$ cat config.mk
export PLATFORM = asap7
export DESIGN_NAME = ram_cell_array_master
export DESIGN_NICKNAME = d
export VERILOG_FILES = /design/src/rtl/ram_array_pkg.sv /design/src/rtl/ram_onehot_decode.sv /design/src/rtl/ram_cell_array_master.sv
export SDC_FILE = /design/constraint.sdc
export NUM_CORES = 1
export LEC_CHECK = 0
export BUFFER_PORTS_ARGS = -buffer_cell BUFx2_ASAP7_75t_R
export CORE_ASPECT_RATIO = 1.25
export CORE_MARGIN = 1.2
export CORE_UTILIZATION = 45
export CORNER = TC
export DETAILED_ROUTE_END_ITERATION = 7
export HOLD_SLACK_MARGIN = 6.0
export PLACE_DENSITY_LB_ADDON = 0.08
export SYNTH_ARGS = -nofsm -noshare
export SYNTH_HDL_FRONTEND = slang
export SYNTH_SLANG_ARGS = --single-unit
$ cat constraint.sdc
# times in ps, capacitances in fF
create_clock -name clock -period 440 [get_ports clock]
set_clock_uncertainty 10 [all_clocks]
set_input_delay 88 -clock clock [delete_from_list [all_inputs] [get_ports clock]]
set_output_delay 88 -clock clock [all_outputs]
set_load 3 [all_outputs]
$ cat src/rtl/ram_array_pkg.sv
// Shared encodings for the 1-bit RAM cell bank controller.
// Holds command opcodes, FSM states and the opcode legality helper.
package ram_array_pkg;

    typedef enum logic [1:0] {
        OP_READ    = 2'b00,
        OP_WRITE   = 2'b01,
        OP_WVERIFY = 2'b10,
        OP_RSVD    = 2'b11
    } op_e;

    typedef enum logic [1:0] {
        ST_IDLE  = 2'b00,
        ST_WRITE = 2'b01,
        ST_READ  = 2'b10,
        ST_RESP  = 2'b11
    } state_e;

    function automatic logic op_legal(input op_e op);
        return (op != OP_RSVD);
    endfunction

endpackage

$ cat src/rtl/ram_onehot_decode.sv
// Address-to-one-hot strobe decoder; the output is all zero while en is low.
module ram_onehot_decode #(
    parameter int ADDR_W = 3,
    parameter int DEPTH  = 8
) (
    input  logic [ADDR_W-1:0] addr,
    input  logic              en,
    output logic [DEPTH-1:0]  onehot
);

    // One strobe per cell, at most one bit high
    always_comb begin
        onehot = '0;
        for (int i = 0; i < DEPTH; i++) begin
            if (en && (addr == ADDR_W'(i))) begin
                onehot[i] = 1'b1;
            end else begin
                onehot[i] = 1'b0;
            end
        end
    end

endmodule

$ cat src/rtl/ram_cell_array_master.sv
// Command/response controller sequencing write and read strobes into a bank
// of 1-bit RAM cells, with a write-then-readback verify operation.
module ram_cell_array_master
    import ram_array_pkg::*;
#(
    parameter int DEPTH     = 8,
    parameter int ADDR_W    = 3,
    parameter int READ_WAIT = 1
) (
    input  logic              clock,
    input  logic              reset,
    input  logic              cmd_valid,
    output logic              cmd_ready,
    input  logic [1:0]        cmd_op,
    input  logic [ADDR_W-1:0] cmd_addr,
    input  logic              cmd_wdata,
    output logic              rsp_valid,
    input  logic              rsp_ready,
    output logic              rsp_rdata,
    output logic              rsp_err,
    output logic              busy,
    output logic [DEPTH-1:0]  cell_write_enable,
    output logic              cell_write_data,
    output logic [DEPTH-1:0]  cell_read_enable,
    input  logic [DEPTH-1:0]  cell_read_data
);

    localparam logic [ADDR_W:0] DEPTH_L  = (ADDR_W + 1)'(DEPTH);
    localparam logic [3:0]      LAST_CNT = 4'(READ_WAIT - 1);

    state_e              state_r;
    state_e              state_nxt_s;
    op_e                 op_r;
    logic [ADDR_W-1:0]   addr_r;
    logic                wdata_r;
    logic [3:0]          wait_cnt_r;
    logic                rsp_rdata_r;
    logic                rsp_err_r;
    logic                accept_s;
    logic                read_last_s;
    logic                cmd_ok_s;
    logic                rd_bit_s;
    logic [DEPTH-1:0]    wr_en_s;
    logic [DEPTH-1:0]    rd_en_s;

    assign cmd_ok_s = op_legal(op_e'(cmd_op)) && ({1'b0, cmd_addr} < DEPTH_L);
    // Strobes come only from registered state and latched fields
    assign rd_bit_s = |(cell_read_data & rd_en_s);

    ram_onehot_decode #(.ADDR_W(ADDR_W), .DEPTH(DEPTH)) u_wr_decode (
        .addr   (addr_r),
        .en     (state_r == ST_WRITE),
        .onehot (wr_en_s)
    );

    ram_onehot_decode #(.ADDR_W(ADDR_W), .DEPTH(DEPTH)) u_rd_decode (
        .addr   (addr_r),
        .en     (state_r == ST_READ),
        .onehot (rd_en_s)
    );

    // Next-state and per-cycle control strobes
    always_comb begin
        state_nxt_s = state_r;
        accept_s    = 1'b0;
        read_last_s = 1'b0;
        case (state_r)
            ST_IDLE: begin
                if (cmd_valid) begin
                    accept_s = 1'b1;
                    if (!cmd_ok_s) begin
                        state_nxt_s = ST_RESP;
                    end else if (op_e'(cmd_op) == OP_READ) begin
                        state_nxt_s = ST_READ;
                    end else begin
                        state_nxt_s = ST_WRITE;
                    end
                end else begin
                    state_nxt_s = ST_IDLE;
                end
            end
            ST_WRITE: begin
                if (op_r == OP_WVERIFY) begin
                    state_nxt_s = ST_READ;
                end else begin
                    state_nxt_s = ST_RESP;
                end
            end
            ST_READ: begin
                if (wait_cnt_r == LAST_CNT) begin
                    read_last_s = 1'b1;
                    state_nxt_s = ST_RESP;
                end else begin
                    state_nxt_s = ST_READ;
                end
            end
            ST_RESP: begin
                if (rsp_ready) begin
                    state_nxt_s = ST_IDLE;
                end else begin
                    state_nxt_s = ST_RESP;
                end
            end
            default: state_nxt_s = ST_IDLE;
        endcase
    end

    // State, latched command fields, read wait counter and response data
    always_ff @(posedge clock) begin
        if (reset) begin
            state_r     <= ST_IDLE;
            op_r        <= OP_READ;
            addr_r      <= '0;
            wdata_r     <= 1'b0;
            wait_cnt_r  <= 4'd0;
            rsp_rdata_r <= 1'b0;
            rsp_err_r   <= 1'b0;
        end else begin
            state_r <= state_nxt_s;
            if (accept_s) begin
                op_r        <= op_e'(cmd_op);
                addr_r      <= cmd_addr;
                wdata_r     <= cmd_wdata;
                rsp_rdata_r <= 1'b0;
                rsp_err_r   <= !cmd_ok_s;
            end else if (read_last_s) begin
                rsp_rdata_r <= rd_bit_s;
                rsp_err_r   <= (op_r == OP_WVERIFY) && (rd_bit_s != wdata_r);
            end else if ((state_r == ST_RESP) && rsp_ready) begin
                rsp_rdata_r <= 1'b0;
                rsp_err_r   <= 1'b0;
            end else begin
                rsp_rdata_r <= rsp_rdata_r;
                rsp_err_r   <= rsp_err_r;
            end
            if ((state_r == ST_READ) && !read_last_s) begin
                wait_cnt_r <= wait_cnt_r + 4'd1;
            end else begin
                wait_cnt_r <= 4'd0;
            end
        end
    end

    assign cmd_ready         = (state_r == ST_IDLE);
    assign busy              = (state_r != ST_IDLE);
    assign rsp_valid         = (state_r == ST_RESP);
    assign rsp_rdata         = rsp_rdata_r;
    assign rsp_err           = rsp_err_r;
    assign cell_write_enable = wr_en_s;
    assign cell_read_enable  = rd_en_s;
    assign cell_write_data   = (state_r == ST_WRITE) & wdata_r;

endmodule
==> results.sh, run 1 <==
export IMPL_drt_iter0_drc=3
export IMPL_cts_post_setup_buffers_inserted=0
export IMPL_layout_area_seq_um2=4.082
export IMPL_timing_worst_setup_path_type="reg -> out"
export IMPL_part_of_the_power_in_the_clock_network_pct=18.9
export IMPL_combinationalPowerShare_pct=40.8
export IMPL_clock_latency_ps=44
export IMPL_cell_accounting_for_the_most_synthesized_area="DFFHQNx1"
export IMPL_synth_warning_count=1
export IMPL_holdCritPathClass="reg -> reg"
export IMPL_internal_power_w=0.00008173
export IMPL_final_layout_size_suffix_gt1_share_pct=53.69
export IMPL_tightest_slew_ps=85.16
export IMPL_timing_max_slew_rel_slack_pct=73.39
export IMPL_rows=22
export IMPL_routedLengthm2_um=105
export IMPL_cts_clk_slew_worst_paths_ps=26
export IMPL_multiInputGateArea_um2=7.961
export IMPL_synth_seq_cells=14
export IMPL_grt_max_degree=13
export IMPL_via_per_inst=5.668
export IMPL_drt_pre_antenna_iters=2
export IMPL_clock_tree_root_buffer_cell="BUFx2"
export IMPL_holdPathEnd="wait_cnt_r[2]"
export IMPL_clock_path_buffers=2
export IMPL_commonest_non_fill_non_tap_cell_in_the_layout="BUFx2"
export IMPL_end_kind="output port"
export IMPL_ant_nets=0
export IMPL_timing_hold_worst_start="wait_cnt_r[2]"
export IMPL_cts_htree_levels=1
export IMPL_rsz0062_at_grt="no"
export IMPL_final_fill_count=192
export IMPL_setup_total_negative_slack_ps=0
export IMPL_synth_cell_area_um2=13.36
export IMPL_via_count=1094
export IMPL_final_net_count=168
export IMPL_postSynthAreaPerCell_um2=0.1182
export IMPL_n_antenna_cell=0
export IMPL_path_max_fanout=12
export IMPL_initial_core_util_pct=46.78
export IMPL_leakagePower_nw=15.55
export IMPL_m4_wirelength_um=24
export IMPL_area_growth_synth_to_final_pct=28.39
export IMPL_placed_area_um2=16.81
export IMPL_critical_path_startpoint_type="register"
export IMPL_fmax_mhz=2643
export IMPL_setup_viol_count_final=0
export IMPL_synth_seq_area_share_pct=30.57
export IMPL_critical_path_reg2reg_startpoint="addr_r[0]"
export IMPL_synthDominantCellAreaShare_pct=30.57
export IMPL_r2r_end="rsp_err"
export IMPL_cell_area_power_density_nw_per_um2=7468
export IMPL_grt_usage_pct=5.986
export IMPL_power_share_switching_pct=36.16
export IMPL_synth_top_cells_by_area="DFFHQNx1, AND3x1, AND2x2, OA211x2, INVx1"
export IMPL_p_seq_share_pct=40.3
export IMPL_numCtsBuffers=3
export IMPL_final_core_util_pct=60.06
export IMPL_p_sw_w=0.00004630
export IMPL_reg2regPathDepth=6
export IMPL_grt_overflow=0
export IMPL_clock_sink_count=14
export IMPL_final_area_um2=17.15
export IMPL_port_buffers=39
export IMPL_core_area_um2=28.55
export IMPL_timing_hold_violations_final=0
export IMPL_die_area_um2=61.74
export IMPL_vdd_drop_max_v=0.003013
export IMPL_fin_crit_share_pct=85.99
export IMPL_dr_wl_m3_um=137
export IMPL_postSynthCellCount=113
export IMPL_drt_drc=0
export IMPL_wl_per_cell_um=1.482
export IMPL_maxCapViolations=0
export IMPL_design_portCount=40
export IMPL_syn_num_nets=131
export IMPL_fin_total_pwr_w=0.0001280
export IMPL_total_detailed_routing_wirelength_um=286
export IMPL_whs_path_depth=2
export IMPL_run_status="finished clean"
export IMPL_layout_common_cells="BUFx2, AND3x1, AND2x2"
export IMPL_via_count_of_the_first_global_routing_pass=1064
export IMPL_timing_final_max_slew_violations=0
export IMPL_cp_data_required_time_ps=342
export IMPL_grt_first_pass_wirelength_um=465
export IMPL_ys_types=24
export IMPL_placed_wire_length_estimate_after_detailed_placement_um=239.9
export IMPL_die_width_um=7.272
export IMPL_min_period_ps=378.4
export IMPL_cts_hold_buffers=0
export IMPL_crit_arrival_ps=280
export IMPL_fp_dieH_um=8.490
export IMPL_finalWeightedCongestion=0.4552
export IMPL_tritoncts="done"
export IMPL_cts_resized=0
export IMPL_reg2reg_slack_ps=123
## cell usage after synthesis
cell / number
BUFx6f: 2
NOR3x1: 2
INVx2: 2
BUFx2: 4
AND5x2: 1
NAND2x1: 1
INVx1: 12
XOR2x2: 3
XNOR2x1: 1
AO21x1: 5
OAI22x1: 1
AND2x2: 15
DFFHQNx1: 14
OR3x1: 1
BUFx3: 1
OA211x2: 6
AO32x1: 3
OAI21x1: 1
OR2x2: 6
OR4x1: 1
AND4x1: 4
OA21x2: 4
NOR2x1: 2
AND3x1: 21
## stage by stage
| step | setup WS (ps) | cells | hold slack, ps |
|---|---|---|---|
| finish | 61.63 | 193 | 59.39 |
| global route | 46.67 | 193 | 61.10 |
| CTS | 61.45 | 193 | 59.52 |
| detailed placement | 112.1 | 189 | 59.60 |
| global placement | 116.7 | 189 | 58.07 |
| floorplan | 180.2 | 113 | 56.66 |
## cells by family (layout without fill, tap and decap cells)
group	count (synthesis)	in the layout	share of synthesized area, %
xor+xnor	4	4	4.913
compound gates	20	20	16.16
buf+inv	21	57	9.825
flops	14	14	30.57
simple gates	54	54	38.54
## registers in the layout (all words and copies together), names as in the netlist
signal	count
rsp_err	1
rsp_rdata	1
addr_r	3
wdata_r	1
wait_cnt_r	4
op_r	2
state_r	2
## worst max-delay path by stage
stage          startpoint                  end  cells after the start
3_5_place_dp    addr_r[0]  cell_read_enable[1]                      4
5_1_grt         addr_r[0]  cell_read_enable[1]                      4
2_1_floorplan   addr_r[0]  cell_read_enable[1]                      3
4_1_cts         addr_r[0]  cell_read_enable[1]                      4
3_3_place_gp    addr_r[0]  cell_read_enable[1]                      4
6_report        addr_r[0]  cell_read_enable[1]                      4
## power groups by stage
stage               Clock (W)  Combinational [W]  Sequential [W]
global route        0.0000255          0.0000549       0.0000524
floorplan                   0          0.0000505       0.0000477
detailed placement          0          0.0000523       0.0000534
CTS                 0.0000241          0.0000525       0.0000518
finish              0.0000242          0.0000522       0.0000516
global placement            0          0.0000522       0.0000534
## worst max-delay path, cell delays in order, from the launching register on
cell and delay [ps]:
DFFHQNx1 86, INVx1 53, AND3x1 46, AND3x1 27
BUFx2 23
## layer usage
metal	global-route usage, %	share of wire, %
M2	11.99	37
M3	11.79	48
M4	2.015	8.4
M5	3.465	6.6
M6	0	0
M7	0	0
## area by class of cell
class	count	share of cell area, %
sequential	14	23.81
multi-input combinational	78	46.43
clock buffer	4	1.956
tap	44	7.483
inverter	14	3.741
timing repair buffer	39	16.58
No activity file was read; power rests on OpenSTA's default activity.
==> run 2, diff against run 1 <==
Settings changed: CTS_BUF_LIST set to BUFx8_ASAP7_75t_R BUFx16f_ASAP7_75t_R.
==> results.sh, run 2 (synthesized netlist as in run 1, its figures left out) <==
export IMPL_commonest_non_fill_non_tap_cell_in_the_layout="BUFx2"
export IMPL_area_growth_synth_to_final_pct=31.12
export IMPL_timing_worst_setup_path_type="reg -> out"
export IMPL_critical_path_cell_count=4
export IMPL_rows=22
export IMPL_clock_sink_count=14
export IMPL_combinationalPowerShare_pct=35.2
export IMPL_run_status="finished clean"
export IMPL_design_portCount=40
export IMPL_final_fill_count=187
export IMPL_numCtsBuffers=3
export IMPL_final_area_um2=17.51
export IMPL_n_antenna_cell=0
export IMPL_clock_path_buffers=2
export IMPL_finish_cell_count_without_fillers=193
export IMPL_critical_path_startpoint_type="register"
export IMPL_holdCritPathClass="reg -> reg"
export IMPL_timing_critical_path_from="addr_r[0]"
export IMPL_vdd_drop_max_v=0.004193
export IMPL_cp_data_required_time_ps=342
export IMPL_drt_iter0_drc=9
export IMPL_final_critical_path_setup_slack_ps=64.87
export IMPL_port_buffers=39
export IMPL_min_period_ps=375.1
export IMPL_grt_max_degree=13
export IMPL_slowest_delay_ps=83
export IMPL_finalWeightedCongestion=0.4552
export IMPL_cell_area_power_density_nw_per_um2=8497
export IMPL_placed_wire_length_estimate_after_detailed_placement_um=239.9
export IMPL_tritoncts="done"
export IMPL_cts_htree_levels=1
export IMPL_critical_path_reg2reg_startpoint="addr_r[0]"
export IMPL_cp_endpoint="cell_read_enable[1]"
export IMPL_drt_pre_antenna_iters=4
export IMPL_cts_resized=0
export IMPL_fin_crit_share_pct=85.26
export IMPL_initial_core_util_pct=46.78
export IMPL_power_share_switching_pct=31.54
export IMPL_setup_total_negative_slack_ps=0
export IMPL_placement_setup_worst_slack_ps=112.1
export IMPL_via_count_of_the_first_global_routing_pass=1093
export IMPL_worst_path_most_repeated_cell="AND3x1"
export IMPL_total_detailed_routing_wirelength_um=286
export IMPL_crit_arrival_ps=277
export IMPL_rsz0062_at_grt="no"
export IMPL_die_area_um2=61.74
export IMPL_tightest_slew_ps=85.92
export IMPL_core_area_um2=28.55
export IMPL_reg2reg_slack_ps=123
export IMPL_clock_tree_root_buffer_cell="BUFx8"
export IMPL_placed_area_um2=16.81
export IMPL_fp_dieH_um=8.490
export IMPL_drt_drc=0
export IMPL_routedLengthm2_um=107
export IMPL_part_of_the_power_in_the_clock_network_pct=29.7
export IMPL_maxCapViolations=0
export IMPL_dr_wl_m3_um=138
export IMPL_layout_common_cells="BUFx2, AND3x1, AND2x2"
export IMPL_die_width_um=7.272
export IMPL_internal_power_w=0.0001018
export IMPL_cp_cell_sequence="INVx1, AND3x1, AND3x1, BUFx2"
export IMPL_clock_latency_ps=43
export IMPL_m4_wirelength_um=23
export IMPL_via_count=1105
export IMPL_place_detailed_instances=189
export IMPL_max_ffs_per_register=4
export IMPL_top_register_by_number_of_flip_flops="wait_cnt_r"
export IMPL_timing_final_max_slew_violations=0
export IMPL_reg2regPathDepth=6
export IMPL_worst_path_dominant_cell_family="flip-flops"
export IMPL_path_max_fanout=12
export IMPL_final_layout_size_suffix_gt1_share_pct=53.69
export IMPL_timing_hold_violations_final=0
export IMPL_grt_overflow=0
export IMPL_grt_usage_pct=5.938
export IMPL_via_per_inst=5.725
export IMPL_largestRegisters="wait_cnt_r: 4 flops, addr_r: 3 flops"
export IMPL_p_seq_share_pct=35.1
export IMPL_setup_viol_count_final=0
export IMPL_whs_path_depth=2
export IMPL_timing_max_slew_rel_slack_pct=73.15
export IMPL_path_buf_inv=2
export IMPL_leakagePower_nw=16.16
export IMPL_cts_clk_slew_worst_paths_ps=13
export IMPL_p_sw_w=0.00004693
export IMPL_end_kind="output port"
export IMPL_fmax_mhz=2666
export IMPL_wl_per_cell_um=1.482
export IMPL_grt_first_pass_wirelength_um=467
export IMPL_cts_hold_buffers=0
export IMPL_slowest_stage="DFFHQNx1"
export IMPL_r2r_end="rsp_err"
export IMPL_cts_post_setup_buffers_inserted=0
export IMPL_ant_nets=0
export IMPL_final_net_count=168
run 2: area by class of cell:
class                   count  area [um2]  share of cell area (%)
inverters                  14      0.6415                   3.664
flip-flops and latches     14       4.082                   23.31
well taps                  44       1.283                   7.327
repair buffers             39       2.843                   16.24
clock buffers               4      0.6998                   3.997
multi-input cells          78       7.961                   45.46
run 2: stage by stage:
step	hold slack, ps	util (%)	total power (W)
final	59.94	61.34	0.0001488
after global routing	64.50	61.34	0.0001537
after CTS	60.27	61.34	0.0001493
after detailed placement	59.60	58.89	0.0001057
after global placement	58.07	58.89	0.0001055
after floorplan	56.66	-	0.00009826
run 2: power by group through the flow:
stage               logic [W]  clock network (W)  registers (W)
floorplan           0.0000505                  0      0.0000477
global placement    0.0000522                  0      0.0000534
detailed placement  0.0000523                  0      0.0000534
CTS                 0.0000526          0.0000443      0.0000524
global route        0.0000550          0.0000458      0.0000530
finish              0.0000523          0.0000442      0.0000523
run 2: routing by layer:
layer  track usage, %  vias to the layer above  share of wire, %
M1                  -                      458                 -
M2              11.74                      573                37
M3              12.26                       57                48
M4              2.015                       17               8.0
M5              2.829                        0               5.9
M6                  0                        0                 0
M7                  0                        -                 0
run 2: tightest hold or removal path: stages, from the launching register on:
cell and delay, ps:
DFFHQNx1 56, OAI21x1 10, AND3x1 17
run 2: worst min-delay path by stage:
| stage | startpoint | endpoint |
|---|---|---|
| after floorplan | wait_cnt_r[2] | wait_cnt_r[2] |
| after global placement | wait_cnt_r[2] | wait_cnt_r[2] |
| after detailed placement | wait_cnt_r[2] | wait_cnt_r[2] |
| after CTS | wait_cnt_r[2] | wait_cnt_r[2] |
| after global routing | wait_cnt_r[2] | wait_cnt_r[2] |
| final | wait_cnt_r[2] | wait_cnt_r[2] |
==> run 3, diff against run 2 <==
Clock period 440 ps to 337 ps, I/O delays scaled along.
==> results.sh, run 3 (synthesized netlist as in run 1, its figures left out) <==
export IMPL_n_antenna_cell=0
export IMPL_die_width_um=7.272
export IMPL_fin_crit_share_pct=91.48
export IMPL_commonest_non_fill_non_tap_cell_in_the_layout="BUFx2"
export IMPL_final_layout_size_suffix_gt1_share_pct=54.00
export IMPL_holdCritPathClass="in -> reg"
export IMPL_initial_core_util_pct=46.78
export IMPL_run_status="finished clean"
export IMPL_cell_area_power_density_nw_per_um2=11060
export IMPL_tightest_slew_ps=71.94
export IMPL_design_portCount=40
export IMPL_timing_final_max_slew_violations=0
export IMPL_fin_total_pwr_w=0.0001946
export IMPL_numCtsBuffers=3
export IMPL_cp_cell_sequence="INVx2, AND2x2, AND4x1, BUFx2"
export IMPL_end_kind="output port"
export IMPL_tritoncts="done"
export IMPL_rows=22
export IMPL_cts_resized=0
export IMPL_slowest_delay_ps=72
export IMPL_grt_max_degree=13
export IMPL_cts_hold_buffers=0
export IMPL_via_count_of_the_first_global_routing_pass=1108
export IMPL_placed_area_um2=16.90
export IMPL_wl_per_cell_um=1.510
export IMPL_drt_iter0_drc=18
export IMPL_finish_cell_count_without_fillers=194
export IMPL_clock_sink_count=14
export IMPL_fp_dieH_um=8.490
export IMPL_largestRegisters="wait_cnt_r: 4 flops, addr_r: 3 flops"
export IMPL_path_buf_inv=2
export IMPL_timing_max_slew_rel_slack_pct=77.52
export IMPL_port_buffers=39
export IMPL_path_max_fanout=7
export IMPL_worst_path_dominant_cell_family="flip-flops"
export IMPL_maxCapViolations=0
export IMPL_place_detailed_instances=190
export IMPL_top_register_by_number_of_flip_flops="wait_cnt_r"
export IMPL_setup_total_negative_slack_ps=0
export IMPL_grt_overflow=0
export IMPL_rsz0062_at_grt="no"
export IMPL_via_per_inst=5.680
export IMPL_grt_usage_pct=5.961
export IMPL_final_net_count=169
export IMPL_min_period_ps=308.3
export IMPL_total_detailed_routing_wirelength_um=293
export IMPL_timing_hold_violations_final=0
export IMPL_cts_clk_slew_worst_paths_ps=13
export IMPL_vdd_drop_max_v=0.004173
export IMPL_timing_worst_setup_path_type="reg -> out"
export IMPL_grt_first_pass_wirelength_um=467
export IMPL_cts_post_setup_buffers_inserted=0
export IMPL_die_area_um2=61.74
export IMPL_clock_path_buffers=2
export IMPL_final_area_um2=17.60
export IMPL_slowest_stage="DFFHQNx1"
export IMPL_via_count=1102
export IMPL_layout_common_cells="BUFx2, AND3x1, AND2x2"
export IMPL_core_area_um2=28.55
export IMPL_placed_wire_length_estimate_after_detailed_placement_um=244
export IMPL_leakagePower_nw=16.31
export IMPL_area_growth_synth_to_final_pct=31.77
export IMPL_clock_tree_root_buffer_cell="BUFx8"
export IMPL_final_core_util_pct=61.64
export IMPL_clock_latency_ps=43
export IMPL_setup_viol_count_final=0
export IMPL_drt_drc=0
export IMPL_cts_htree_levels=1
export IMPL_fmax_mhz=3244
export IMPL_ant_nets=0
export IMPL_cp_data_required_time_ps=260
export IMPL_critical_path_startpoint_type="register"
export IMPL_reg2reg_slack_ps=62
export IMPL_drt_pre_antenna_iters=2
export IMPL_max_ffs_per_register=4
export IMPL_crit_arrival_ps=231
export IMPL_finalWeightedCongestion=0.4533
-- run 3: path summary, 6_finish.rpt --
kind | cells after the start | to | from
max | 4 | cell_read_enable[0] | state_r[1]
min | 2 | addr_r[1] | cmd_addr[1]
max reg2reg | 6 | rsp_err | state_r[1]
min reg2reg | 2 | wait_cnt_r[2] | wait_cnt_r[2]
-- run 3: power breakdown --
part	internal [W]	switching (W)
clock	0.0000400	0.0000171
sequential	0.0000585	0.00000803
combinational	0.0000350	0.0000358
-- run 3: worst register-to-register path: stages (launching register included) --
cell and delay (ps):
DFFHQNx1 72, INVx2 24, AND2x2 34, AND3x1 45, NOR3x1 24, AO32x1 33, AO32x1 30
-- run 3: layout make-up --
class / count / area [um2]
Fill cell: 180 / 10.95
Clock buffer: 4 / 0.6998
Sequential cell: 14 / 4.082
Multi-Input combinational cell: 78 / 7.961
Timing Repair Buffer: 40 / 2.931
Tap cell: 44 / 1.283
Inverter: 14 / 0.6415
-- run 3: layer usage --
metal / part of all wire (%) / up-vias / global-route usage [%] / routed length (um)
M7: 0 / - / 0 / 0
M6: 0 / 0 / 0 / 0
M5: 5.8 / 0 / 2.758 / 17
M4: 10 / 19 / 2.571 / 30
M3: 47 / 59 / 11.95 / 137
M2: 37 / 564 / 11.79 / 107
M1: - / 460 / - / -
-- run 3: through the flow --
step / setup WS [ps] / hold slack [ps]
global route: 18.92 / 45.85
detailed placement: 65.46 / 59.66
CTS: 28.37 / 46.77
global placement: 72.09 / 57.81
floorplan: 81.66 / 56.66
finish: 28.70 / 46.87
